--- src/rtl/sr_flag_bank.sv ---
`default_nettype none
// ============================================================================
// Module      : sr_flag_bank
// Description : Bank of WIDTH clocked set/reset flags with optional input
//               synchronisers, level/edge capture, a selectable conflict rule,
//               masked software clear, masked irq and a saturating rise count.
// Revision    : 1.0 - initial release
// ============================================================================
module sr_flag_bank #(
    parameter int               WIDTH       = 8,
    parameter int               SYNC_STAGES = 2,
    parameter int               EDGE_MODE   = 0,
    parameter int               CONFLICT    = 0,
    parameter logic [WIDTH-1:0] RESET_VAL   = {WIDTH{1'b0}}
) (
    input  logic             clk,
    input  logic             rst_n,
    input  logic [WIDTH-1:0] s,
    input  logic [WIDTH-1:0] r,
    input  logic             sw_clr_en,
    input  logic [WIDTH-1:0] sw_clr_mask,
    input  logic [WIDTH-1:0] irq_mask,
    input  logic             cnt_clr,
    output logic [WIDTH-1:0] q,
    output logic [WIDTH-1:0] qbar,
    output logic             irq,
    output logic [7:0]       event_cnt
);

    localparam int RISE_W  = $clog2(WIDTH + 1);
    localparam int CNT_MAX = 255;

    logic [WIDTH-1:0]  s_sy;
    logic [WIDTH-1:0]  r_sy;
    logic [WIDTH-1:0]  es;
    logic [WIDTH-1:0]  er;
    logic [WIDTH-1:0]  er_eff;
    logic [WIDTH-1:0]  rise_vec;
    logic [RISE_W-1:0] rises;
    logic [9:0]        cnt_sum;

    logic [WIDTH-1:0]  q_q,   q_d;
    logic              irq_q, irq_d;
    logic [7:0]        event_cnt_q, event_cnt_d;

    // ------------------------------------------------------------------
    // Input synchronisers
    // ------------------------------------------------------------------
    generate
        if (SYNC_STAGES > 0) begin : g_sync
            logic [WIDTH-1:0] s_sync_q [SYNC_STAGES];
            logic [WIDTH-1:0] s_sync_d [SYNC_STAGES];
            logic [WIDTH-1:0] r_sync_q [SYNC_STAGES];
            logic [WIDTH-1:0] r_sync_d [SYNC_STAGES];

            always_comb begin
                s_sync_d[0] = s;
                r_sync_d[0] = r;
                for (int i = 1; i < SYNC_STAGES; i++) begin
                    s_sync_d[i] = s_sync_q[i-1];
                    r_sync_d[i] = r_sync_q[i-1];
                end
            end

            always_ff @(posedge clk or negedge rst_n) begin
                if (!rst_n) begin
                    for (int i = 0; i < SYNC_STAGES; i++) begin
                        s_sync_q[i] <= '0;
                        r_sync_q[i] <= '0;
                    end
                end else begin
                    for (int i = 0; i < SYNC_STAGES; i++) begin
                        s_sync_q[i] <= s_sync_d[i];
                        r_sync_q[i] <= r_sync_d[i];
                    end
                end
            end

            assign s_sy = s_sync_q[SYNC_STAGES-1];
            assign r_sy = r_sync_q[SYNC_STAGES-1];
        end else begin : g_nosync
            assign s_sy = s;
            assign r_sy = r;
        end
    endgenerate

    // ------------------------------------------------------------------
    // Capture: level pass-through or zero-latency rising-edge detect
    // ------------------------------------------------------------------
    generate
        if (EDGE_MODE != 0) begin : g_edge
            logic [WIDTH-1:0] s_prev_q, s_prev_d;
            logic [WIDTH-1:0] r_prev_q, r_prev_d;

            always_comb begin
                s_prev_d = s_sy;
                r_prev_d = r_sy;
            end

            // Cleared prev flops make an input that is high across reset
            // release appear as a fresh edge.
            always_ff @(posedge clk or negedge rst_n) begin
                if (!rst_n) begin
                    s_prev_q <= '0;
                    r_prev_q <= '0;
                end else begin
                    s_prev_q <= s_prev_d;
                    r_prev_q <= r_prev_d;
                end
            end

            assign es = s_sy & ~s_prev_q;
            assign er = r_sy & ~r_prev_q;
        end else begin : g_level
            assign es = s_sy;
            assign er = r_sy;
        end
    endgenerate

    // Software clear joins the hardware reset request and obeys CONFLICT.
    assign er_eff = er | (sw_clr_mask & {WIDTH{sw_clr_en}});

    // ------------------------------------------------------------------
    // Flag next state
    // ------------------------------------------------------------------
    always_comb begin
        q_d = q_q;
        for (int i = 0; i < WIDTH; i++) begin
            case ({es[i], er_eff[i]})
                2'b10: q_d[i] = 1'b1;
                2'b01: q_d[i] = 1'b0;
                2'b11: begin
                    case (CONFLICT)
                        0:       q_d[i] = 1'b1;
                        1:       q_d[i] = 1'b0;
                        2:       q_d[i] = ~q_q[i];
                        default: q_d[i] = q_q[i];
                    endcase
                end
                default: q_d[i] = q_q[i];
            endcase
        end
    end

    // ------------------------------------------------------------------
    // Rise count and irq
    // ------------------------------------------------------------------
    always_comb begin
        rise_vec = ~q_q & q_d;
        rises    = '0;
        for (int i = 0; i < WIDTH; i++) begin
            rises = rises + RISE_W'(rise_vec[i]);
        end
    end

    // Clear acts before the add so events in the clearing cycle survive.
    always_comb begin
        cnt_sum = (cnt_clr ? 10'd0 : {2'b00, event_cnt_q}) + 10'(rises);
        if (cnt_sum > 10'(CNT_MAX)) begin
            event_cnt_d = 8'hFF;
        end else begin
            event_cnt_d = cnt_sum[7:0];
        end
        irq_d = |(q_q & irq_mask);
    end

    always_ff @(posedge clk or negedge rst_n) begin
        if (!rst_n) begin
            q_q         <= RESET_VAL;
            irq_q       <= 1'b0;
            event_cnt_q <= 8'd0;
        end else begin
            q_q         <= q_d;
            irq_q       <= irq_d;
            event_cnt_q <= event_cnt_d;
        end
    end

    assign q         = q_q;
    assign qbar      = ~q_q;
    assign irq       = irq_q;
    assign event_cnt = event_cnt_q;

endmodule
`default_nettype wire
--- config.mk ---
export PLATFORM = ihp-sg13g2
export DESIGN_NAME = sr_flag_bank
export DESIGN_NICKNAME = d
export VERILOG_FILES = /design/src/rtl/sr_flag_bank.sv
export SDC_FILE = /design/constraint.sdc
export NUM_CORES = 1
export LEC_CHECK = 0
export BUFFER_PORTS_ARGS = -buffer_cell sg13g2_buf_1
export CELL_PAD_IN_SITES_DETAIL_PLACEMENT = 0
export CELL_PAD_IN_SITES_GLOBAL_PLACEMENT = 1
export CORE_MARGIN = 35
export CORE_UTILIZATION = 30
export DETAILED_ROUTE_END_ITERATION = 7
export PLACE_DENSITY_LB_ADDON = 0.25
export SLEW_MARGIN = 15
export SYNTH_ARGS = -nofsm -noshare
export SYNTH_HDL_FRONTEND = slang
export SYNTH_SLANG_ARGS = --single-unit
--- constraint.sdc ---
create_clock -name clk -period 5.5 [get_ports clk]
set_clock_uncertainty 0.2 [all_clocks]
set_input_delay 0.55 -clock clk [delete_from_list [all_inputs] [get_ports clk]]
set_output_delay 0.55 -clock clk [all_outputs]
set_load 0.01 [all_outputs]
==> results of run 1 <==
cell usage in the layout (no fill, tap or decap), drive strengths merged:
cell type | Yosys | routed
and2 | 4 | 4
nor2b | 7 | 7
mux2 | 4 | 4
nand2b | 16 | 16
and4 | 2 | 2
a22oi | 6 | 6
a221oi | 2 | 2
o21ai | 4 | 4
xnor2 | 13 | 13
or4 | 2 | 2
or3 | 1 | 1
or2 | 10 | 10
inv | 15 | 22
nor4 | 4 | 4
nand4 | 1 | 1
nor3 | 8 | 8
nand3 | 2 | 2
a21o | 3 | 3
a21oi | 19 | 19
nand2 | 7 | 7
nor2 | 13 | 13
dlygate4sd3 | 0 | 7
xor2 | 4 | 4
buf | 2 | 80
dfrbpq | 49 | 49
layout make-up:
cell class / instances / share of cell area (%)
Clock inverter: 7 / 0.813
Sequential cell: 49 / 51.2
Inverter: 15 / 1.74
Timing Repair Buffer: 78 / 13.4
Multi-Input combinational cell: 132 / 30.0
Clock buffer: 9 / 2.79
layer usage:
metal,share of wire (%),vias to the layer above
Metal1,-,889
Metal2,53,683
Metal3,47,8
Metal4,0.45,0
Metal5,0,-
path summary, 6_finish.rpt:
path / to / slack (ps) / cells after the start
worst min-delay path: es[4] / -1 / 0
worst max register to register: event_cnt[7] / 3040 / 11
max in group asynchronous: er[4] / 3780 / 5
min in group asynchronous: es[0] / 380 / 1
worst min register to register: es[4] / -1 / 0
worst max-delay path: event_cnt[7] / 3040 / 11
stage by stage:
| stage | instances | setup WS, ps |
|---|---|---|
| floorplan | 198 | 3190 |
| global placement | 267 | 2890 |
| detailed placement | 267 | 2870 |
| CTS | 290 | 3050 |
| global route | 290 | 2820 |
| finish | 290 | 3040 |
Yosys cell counts, drive strengths merged, types with 3 or more instances:
library cell   n
xnor2         13
nor2          13
a21o           3
xor2           4
nor3           8
nor2b          7
nand2b        16
mux2           4
and2           4
nand2          7
dfrbpq        49
o21ai          4
nor4           4
a22oi          6
a21oi         19
or2           10
inv           15
kinds of logic after synthesis:
kind of cell | after synthesis
AO/OA/AOI/OAI | 34
XOR/XNOR | 17
buffers and inverters | 17
flip-flops | 49
multiplexers | 4
AND/OR/NAND/NOR | 77
power by group through the flow:
| stage | Sequential [mW] | Combinational [mW] | Clock (mW) |
|---|---|---|---|
| 4_1_cts | 0.524 | 0.131 | 0.153 |
| 2_1_floorplan | 0.528 | 0.0830 | 0 |
| 3_5_place_dp | 0.530 | 0.128 | 0 |
| 3_3_place_gp | 0.530 | 0.128 | 0 |
| 5_1_grt | 0.526 | 0.144 | 0.165 |
| 6_report | 0.523 | 0.127 | 0.144 |
sequential cells by signal, summed over array words and instances, names as in the netlist:
| name | cells |
|---|---|
| es | 8 |
| er | 8 |
| q | 8 |
| g_sync.r_sync_d | 8 |
| irq | 1 |
| g_sync.s_sync_d | 8 |
| event_cnt | 8 |
worst max-delay path: cells and delay by family (launching register included):
kind	cells	cell delay (ps)
simple gates	3	520
buf+inv	1	160
compound gates	4	790
xor+xnor	3	420
flops	1	230
==> results.md, run 1 <==
* Status: finished, violations left
* Failing checks: negative hold slack
* Metal4 GRT Util at 0%
* Reg2reg start: q[0]
* DRC Markers at 0
* Max-cap violations at 0
* LEAKAGE at 504 nW
* Die Span Y at 184 um
* Root Buffer: buf_4
* Max-fanout violation count at 0
* Top Usage Layer GRT: Metal2
* Yosys top cell by area: dfrbpq_1
* Reg area at 2400 um^2
* Final core utilization at 37.6%
* Slew @ Worst Pin at 444 ps
* WP data arrival at 2370 ps
* # setup viols final at 0
* Seq cells post-synth at 49
* PwrDens at 170 nW/um^2
* Post-synthesis compound-gate area fraction at 9.02%
* Routed Antenna Nets at 0
* XOR/XNOR share of the synthesized area at 6.33%
* Crit Path Class: reg2reg
* Total congestion overflow at 0
* Routed WL per cell at 27.8 um
* Tot GR Track Use at 3.36%
* Initial drt markers at 54
* Crit share post-route at 44.7%
* Area after DPL at 4400 um^2
* Worst-Skew Late Latency at 230 ps
* Fill cells at 802
* Sequential power share at 65.8%
* Design area at 4680 um^2
* IO Count at 61
* Unrepaired setup endpoints after global routing: false
* DR WL Metal3 at 3.77 mm
* Longest Clk Path Bufs at 2
* Cts hold-fix bufs at 7
* IO buf count at 60
* Combinational share of power at 16.0%
* DR pass1 iterations at 4
* Final hold viol count at 4
* Clock share of power at 18.2%
* Worst path slowest cell: a221oi_1
* Die area at 33900 um^2
* First-pass GRT wire length at 12.2 mm
* Initial core utilization at 31.3%
* Min Hold Slack at -1.27 ps
* Hold Crit Start: g_sync.s_sync_d[4]
* Syn Area/Cell at 19.7 um^2
* CTS tree: built
* Layout Nets at 321
* H-tree depth reported by CTS at 3
* Fmax at 406 MHz
* Crit Path Max Fanout at 7
* Final Max Tran Viols at 0
* Row count at 29
* Top cells by area, synth: dfrbpq_1 62%, xnor2_1 4.8%, a21oi_1 4.0%
* Syn nets at 234
* Post-CTS sizing at 0
* Detailed Route WL at 8.08 mm
* Simple-Gate Fraction of Synth Area at 18.7%
* Sw Share at 20.9%
* Internal Power at 0.629 mW
* Synth warnings at 1
* N_diodes at 0
* Vias in the first global route at 1693
* Post-Synthesis Cells at 198
* Dpl hpwl at 6.51 mm
* Main combinational cell family by area after synthesis: simple AND/OR/NAND/NOR gates
* Routed length on Metal4 at 36 um
* Crit path launch type: flop
* Total negative slack at 0 ps
* Via count at 1580
* Share of the synthesized area in the top cell type at 61.5%
* Sequential share of the synthesized area at 61.5%
* Sw power at 0.166 mW
* Tot Pwr at 0.795 mW
* Crit-path cells: nand2b_1 -> xnor2_1 -> xnor2_1 -> buf_1 -> a21o_1 -> nor4_1 -> xor2_1 -> a221oi_1 -> a21oi_2 -> or4_1 -> a21oi_2
* # Taps at 0
* RePlAce Congestion at 0.515
* Proportion of synthesized area in mux cells at 1.91%
* Metal2 Use GR at 7.88%
* Metal3 Track Usage GR at 5.76%
* Antenna violations before repair at 0
* Fraction of layout cells with a size suffix above 1 at 6.55%
* Via-to-Cell Ratio at 5.45
* Die X at 184 um
* Critical path origin: q[0]
* Metal2 WL at 4.27 mm
* Yosys cell types at 31
* TritonCTS Buffers at 9
* Maximum vdd ir drop at 1.45 mV
* Critical Path RT at 5410 ps
* Worst-path clk slew at 50 ps
* Post-Syn Area at 3900 um^2
* Area Growth Syn to Fin at 20.1%
* Slew HR at 82.3%
* Largest net degree at the start of global routing at 9
* Multi-input gate area at 1400 um^2
* Clock net sink count at 49
* Worst min path class: reg2reg
* Crit-path max cell delay at 420 ps
* Top FF cell, synth: dfrbpq_1
* Core ar. at 12500 um^2
* Critical Path End Type: flop
* # Post-CTS Setup Buffers at 0
* Minimum clock period at 2460 ps
Power figures use the tool's default switching activity.
==> run 2, diff against run 1 <==
Settings changed: ABC_AREA set to 1.
Clock period 5.5 ns to 2.5 ns, I/O delays scaled along.
==> results.md, run 2 <==
* Hold Path Depth at 0 (unchanged)
* Die X at 180 um (-1.9%)
* Initial drt markers at 34 (-37%)
* Routed WL per cell at 24.3 um (-13%)
* DRC Markers at 0 (unchanged)
* Unrepaired setup endpoints after global routing: false
* Final hold viol count at 3 (-1)
* Die area at 32600 um^2 (-3.8%)
* Root Buffer: buf_4
* IO buf count at 60 (unchanged)
* Tot GR Track Use at 3.13% (-0.23 points)
* Row count at 28 (-3.4%)
* Top cells by area, synth: dfrbpq_1 66%, nand2_1 9.1%, nand3_1 4.0%
* Clock net sink count at 49 (unchanged)
* Crit share post-route at 88.7% (+44 points)
* Slew @ Worst Pin at 265 ps (-179 ps)
* Final Max Tran Viols at 0 (unchanged)
* Via count at 1504 (-4.8%)
* Status: finished, violations left
* LEAKAGE at 457 nW (-9.4%)
* Synth warnings at 1 (unchanged)
* Post-Syn Area at 3660 um^2 (-6.1%)
* Fraction of layout cells with a size suffix above 1 at 9.48% (+2.9 points)
* Vias in the first global route at 1582 (-6.6%)
* Commonest cells in the synthesized netlist: 49 x dfrbpq_1, 46 x nand2_1, 23 x inv_1
* Total congestion overflow at 0 (unchanged)
* Crit Path Class: reg2reg
* Syn nets at 232 (-0.85%)
* Dpl hpwl at 6.07 mm (-6.8%)
* N_diodes at 0 (unchanged)
* First-pass GRT wire length at 11.0 mm (-11%)
* Placed Instances at 264 (-1.1%)
* Total negative slack at 0 ps (unchanged)
* Most frequent cells in the layout: 67 x buf_1, 49 x dfrbpq_1, 46 x nand2_1
* Slew HR at 89.4% (+7.2 points)
* # Taps at 0 (unchanged)
* Syn Area/Cell at 18.7 um^2 (-5.2%)
* Worst-path clk slew at 50 ps (about the same)
* Crit Path Max Fanout at 6 (-1)
* Post-Synthesis Cells at 196 (-1.0%)
* Area Growth Syn to Fin at 29.7%
* Most common cell after layout, fill and taps aside: buf_1
* Yosys top cell by area: dfrbpq_1
* Critical Path RT at 2410 ps (-3000 ps)
* WP data arrival at 2120 ps (-250 ps)
* Failing checks: negative hold slack
* Reg2Reg Depth at 18 (+7)
* R2r setup slk at 280 ps (-2760 ps)
* Layout Nets at 337 (+5.0%)
* Fmax at 451 MHz (+11%)
* Detailed Route WL at 7.44 mm (-7.9%)
* Min Hold Slack at -2.33 ps (-1.06 ps)
* Max-fanout violation count at 0 (unchanged)
* Die Span Y at 180 um (-1.9%)
* IO Count at 61 (unchanged)
* Initial core utilization at 31.3% (+0.054 points)
* # setup viols final at 0 (unchanged)
* DR pass1 iterations at 4 (unchanged)
* Core ar. at 11700 um^2 (-6.3%)
* H-tree depth reported by CTS at 3 (unchanged)
* Minimum clock period at 2220 ps (-243 ps)
* Top FF cell, synth: dfrbpq_1
* Metal3 Track Usage GR at 4.95% (-0.81 points)
* Critical Path End Type: flop
* Worst-Skew Late Latency at 230 ps (about the same)
* RePlAce Congestion at 0.529 (+2.7%)
* Maximum vdd ir drop at 3.04 mV (+110%)
* Seq cells post-synth at 49 (unchanged)
* Share of the synthesized area in the top cell type at 65.6% (+4.0 points)
* Antenna violations before repair at 0 (unchanged)
* Metal2 Use GR at 7.87% (about the same)
* Via-to-Cell Ratio at 4.92 (-9.8%)
* Count leader, synth: dfrbpq_1
* Longest Clk Path Bufs at 2 (unchanged)
* Max-cap violations at 0 (unchanged)
* Metal4 GRT Util at 0% (unchanged)
* Largest net degree at the start of global routing at 9 (unchanged)
* TritonCTS Buffers at 9 (unchanged)
* PwrDens at 345 nW/um^2 (+100%)
* Top Usage Layer GRT: Metal2
* Final Non-Filler Cells at 306 (+5.5%)
* # Post-CTS Setup Buffers at 0 (unchanged)
* CTS tree: built
* Yosys cell types at 21 (-32%)
* Crit path launch type: flop
* Sequential share of the synthesized area at 65.6% (+4.0 points)
* Worst min path class: reg2reg
* Routed Antenna Nets at 0 (unchanged)
run 2: cell types whose count changed after synthesis, sizes merged, moves of 8 or more:
cell    change
a21oi      -16
inv        +14
nand2      +47
nand2b     -15
nand3      +14
nor3        -8
or2        -10
run 2: final timing paths:
kind	from	end
max in group asynchronous	rst_n	event_cnt[3]
worst min-delay path	g_sync.s_sync_d[1]	es[1]
worst max-delay path	q[1]	event_cnt[0]
worst min register to register	g_sync.s_sync_d[1]	es[1]
min in group asynchronous	rst_n	irq
worst max register to register	q[1]	event_cnt[0]
run 2: where the power goes:
| group | switching (mW) | internal, mW | total [mW] |
|---|---|---|---|
| clock | 0.171 | 0.141 | 0.312 |
| combinational | 0.107 | 0.0988 | 0.206 |
| sequential | 0.0192 | 1.10 | 1.12 |
run 2: worst max-delay path: stages, from the launching register on:
cell and delay, ps:
dfrbpq_1 240, inv_2 50, nand2_2 50, nand2_2 50, nand3_1 130, nand3_1 100
nand3_1 110, nand3_1 100, nand3_1 120, inv_2 60, nor2_2 30, xor2_1 110
o21ai_1 160, nand2_1 90, nand2_2 50, nand2_2 60, a21oi_2 70, nand4_1 240
nand2_1 70
run 2: stage by stage:
stage / instance area [um^2] / hold WS (ps) / utilization [%] / power, mW / setup WS (ps)
2_1_floorplan: 3660 / -16.4 / - / 1.24 / 510
3_3_place_gp: 4160 / -16.1 / 35.6 / 1.32 / 310
3_5_place_dp: 4160 / -15.8 / 35.6 / 1.32 / 263
4_1_cts: 4720 / 0.424 / 40.4 / 1.66 / 245
5_1_grt: 4750 / 3.43 / 40.7 / 1.71 / 1.22
6_report: 4750 / -2.33 / 40.7 / 1.64 / 283
run 2: cell families after synthesis:
group	after synthesis	share of synthesized area (%)
xor+xnor	10	3.96
flops	49	65.6
buf+inv	29	4.71
simple gates	98	22.7
compound gates	10	3.02
run 2: area by class of cell:
class	instances	area [um^2]
clock buffers	9	131
clock inverters	7	38.1
fillers	738	6930
inverters	29	172
multi-input cells	118	1090
flip-flops and latches	49	2400
repair buffers	94	920
run 2: per-layer routing:
layer | vias to the layer above | share of wire (%) | routed length [um]
Metal1 | 867 | - | -
Metal4 | 0 | 0.46 | 34
Metal3 | 10 | 44 | 3280
Metal5 | - | 0 | 0
Metal2 | 627 | 55 | 4130
run 2: what timing repair did:
item | CTS | global route
hold endpoints to repair | 24 | 1
gates resized for setup | 0 | 0
hold buffers | 24 | 2
==> run 3, diff against run 2 <==
Settings changed: CORE_MARGIN 35 to not set, CTS_CLUSTER_DIAMETER set to 30.
==> results.md, run 3 (same netlist as run 2, synthesis figures left out) <==
* Crit-path cells: inv_2 -> nand2_2 -> nand2_2 -> nand3_1 -> nand3_1 -> nand3_1 -> nand3_1 -> nand3_1 -> nand2_1 -> nor2_1 -> a21oi_2 -> o21ai_1 -> nand2_1 -> nand2_2 -> nand2_2 -> a21oi_2 -> nand4_1 -> buf_4 -> nand2_1
* Root Buffer: buf_4
* Clock share of power at 19.2% (+0.2 points)
* IO Count at 61 (unchanged)
* Most used cell, CP: nand3_1
* Layout Nets at 337 (unchanged)
* Row count at 28 (unchanged)
* H-tree depth reported by CTS at 3 (unchanged)
* RePlAce Congestion at 0.520 (-1.8%)
* Crit share post-route at 86.3% (-2.4 points)
* Longest Clk Path Bufs at 2 (unchanged)
* TritonCTS Buffers at 9 (unchanged)
* Die X at 145 um (-19%)
* Slew @ Worst Pin at 230 ps (-34.5 ps)
* Worst min path class: reg2reg
* Failing checks: negative hold slack
* Unrepaired setup endpoints after global routing: false
* DR WL Metal3 at 2.63 mm (-20%)
* Worst setup margin at 342 ps (+59.0 ps)
* Sw Share at 18.1% (-0.040 points)
* Maximum vdd ir drop at 3.55 mV (+17%)
* Slew HR at 90.8% (+1.4 points)
* Fmax at 463 MHz (+2.7%)
* Via count at 1464 (-2.7%)
* Final hold viol count at 2 (-1)
* Sequential power share at 68.5% (about the same)
* IO buf count at 60 (unchanged)
* First-pass GRT wire length at 10.3 mm (-6.1%)
* Status: finished, violations left
* Via-to-Cell Ratio at 4.78 (-2.7%)
* Worst-path clk slew at 50 ps (about the same)
* Min Hold Slack at -2.05 ps (+0.279 ps)
* Critical Path End Type: flop
* Routed length on Metal4 at 18 um (-47%)
* DR pass1 iterations at 4 (unchanged)
* Setup WS pre-CTS at 270 ps (+6.64 ps)
* PwrDens at 345 nW/um^2 (about the same)
* Area Growth Syn to Fin at 29.7% (about the same)
* Max-fanout violation count at 0 (unchanged)
* Largest net degree at the start of global routing at 9 (unchanged)
* Crit-path max cell delay at 260 ps (+20 ps)
* Detailed Route WL at 6.39 mm (-14%)
* LEAKAGE at 453 nW (-0.80%)
* Total negative slack at 0 ps (unchanged)
* N_diodes at 0 (unchanged)
* CTS tree: built
* Critical Path RT at 2420 ps (about the same)
* Worst path slowest cell: dfrbpq_1
* Most common cell after layout, fill and taps aside: buf_1
* Total congestion overflow at 0 (unchanged)
* Antenna violations before repair at 0 (unchanged)
* Sw power at 0.296 mW (-0.32%)
* Vias in the first global route at 1612 (+1.9%)
* # setup viols final at 0 (unchanged)
* Minimum clock period at 2160 ps (-59.0 ps)
* Die Span Y at 145 um (-19%)
* Metal2 WL at 3.74 mm (-9.3%)
* Internal Power at 1.34 mW (about the same)
* Tot GR Track Use at 4.52% (+1.4 points)
* Most frequent cells in the layout: 67 x buf_1, 49 x dfrbpq_1, 46 x nand2_1
* Design area at 4750 um^2 (about the same)
* Core ar. at 11600 um^2 (-0.43%)
* Post-CTS sizing at 0 (unchanged)
* Max-cap violations at 0 (unchanged)
* Routed WL per cell at 20.9 um (-14%)
* DRC Markers at 0 (unchanged)
* Clock net sink count at 49 (unchanged)
* Initial core utilization at 31.5% (+0.14 points)
* Die area at 21200 um^2 (-35%)
* Reg area at 2400 um^2 (unchanged)
* Fill cells at 744 (+0.81%)
* Final core utilization at 40.8% (+0.16 points)
* Area after DPL at 4160 um^2 (unchanged)
* WP data arrival at 2080 ps (-40 ps)
* Dpl hpwl at 4.90 mm (-19%)
* Multi-input gate area at 1090 um^2 (unchanged)
* Fraction of layout cells with a size suffix above 1 at 9.80% (+0.33 points)
* # Taps at 0 (unchanged)
* Combinational share of power at 12.3% (-0.3 points)
* Crit path launch type: flop
* Worst-Skew Late Latency at 230 ps (about the same)
* Crit Path Max Fanout at 5 (-1)
* Crit Path Class: reg2reg
* Initial drt markers at 44 (+29%)
* Routed Antenna Nets at 0 (unchanged)
* Final Max Tran Viols at 0 (unchanged)
run 3: changes by cell type in the layout (fill, tap and decap cells not counted), sizes merged:
cell,previous run,this run
buf,77,78
dlygate4sd3,26,25
run 3: area by class of cell:
type	count	share of cell area [%]
sequential	49	50.6
clock buffer	9	2.75
timing repair buffer	94	19.3
clock inverter	7	0.802
multi-input combinational	118	22.9
inverter	29	3.63
run 3: power by group through the flow:
stage	logic, mW	clock network (mW)	registers (mW)
2_1_floorplan	0.107	0	1.14
3_3_place_gp	0.183	0	1.13
3_5_place_dp	0.183	0	1.13
4_1_cts	0.206	0.328	1.12
5_1_grt	0.230	0.362	1.13
6_report	0.202	0.314	1.12
run 3: layer usage:
layer   up-vias  share of wire, %  GRT usage (%)
Metal3        6                41           6.78
Metal4        0              0.28              0
Metal1      869                 -              -
Metal5        -                 0              0
Metal2      589                59           11.9
run 3: per-stage QoR:
stage | hold slack, ps | total power, mW | instances
final | -2.05 | 1.64 | 306
after global routing | 1.42 | 1.72 | 306
after CTS | 0.0132 | 1.66 | 304
after detailed placement | -15.8 | 1.32 | 264
after global placement | -16.3 | 1.32 | 264
after floorplan | -16.4 | 1.24 | 196
run 3: final timing paths:
kind / startpoint / endpoint / slack [ps] / cells past startpoint
max: q[1] / event_cnt[5] / 340 / 19
min: g_sync.r_sync_d[1] / er[1] / -2 / 0
max reg2reg: q[1] / event_cnt[5] / 340 / 19
min reg2reg: g_sync.r_sync_d[1] / er[1] / -2 / 0
max in group asynchronous: rst_n / event_cnt[0] / 1350 / 4
min in group asynchronous: rst_n / g_sync.r_sync_d[7] / 100 / 1
run 3: critical path: cells and delay by family (launching register included):
kind	cells	cell delay, ps
compound gates	3	260
simple gates	14	1130
buf+inv	2	180
flops	1	260
run 3: what timing repair did:
item	CTS	global route
hold buffers	24	1
endpoints found under the hold margin	24	1
endpoints found under the setup margin	0	6
setup buffers	0	1
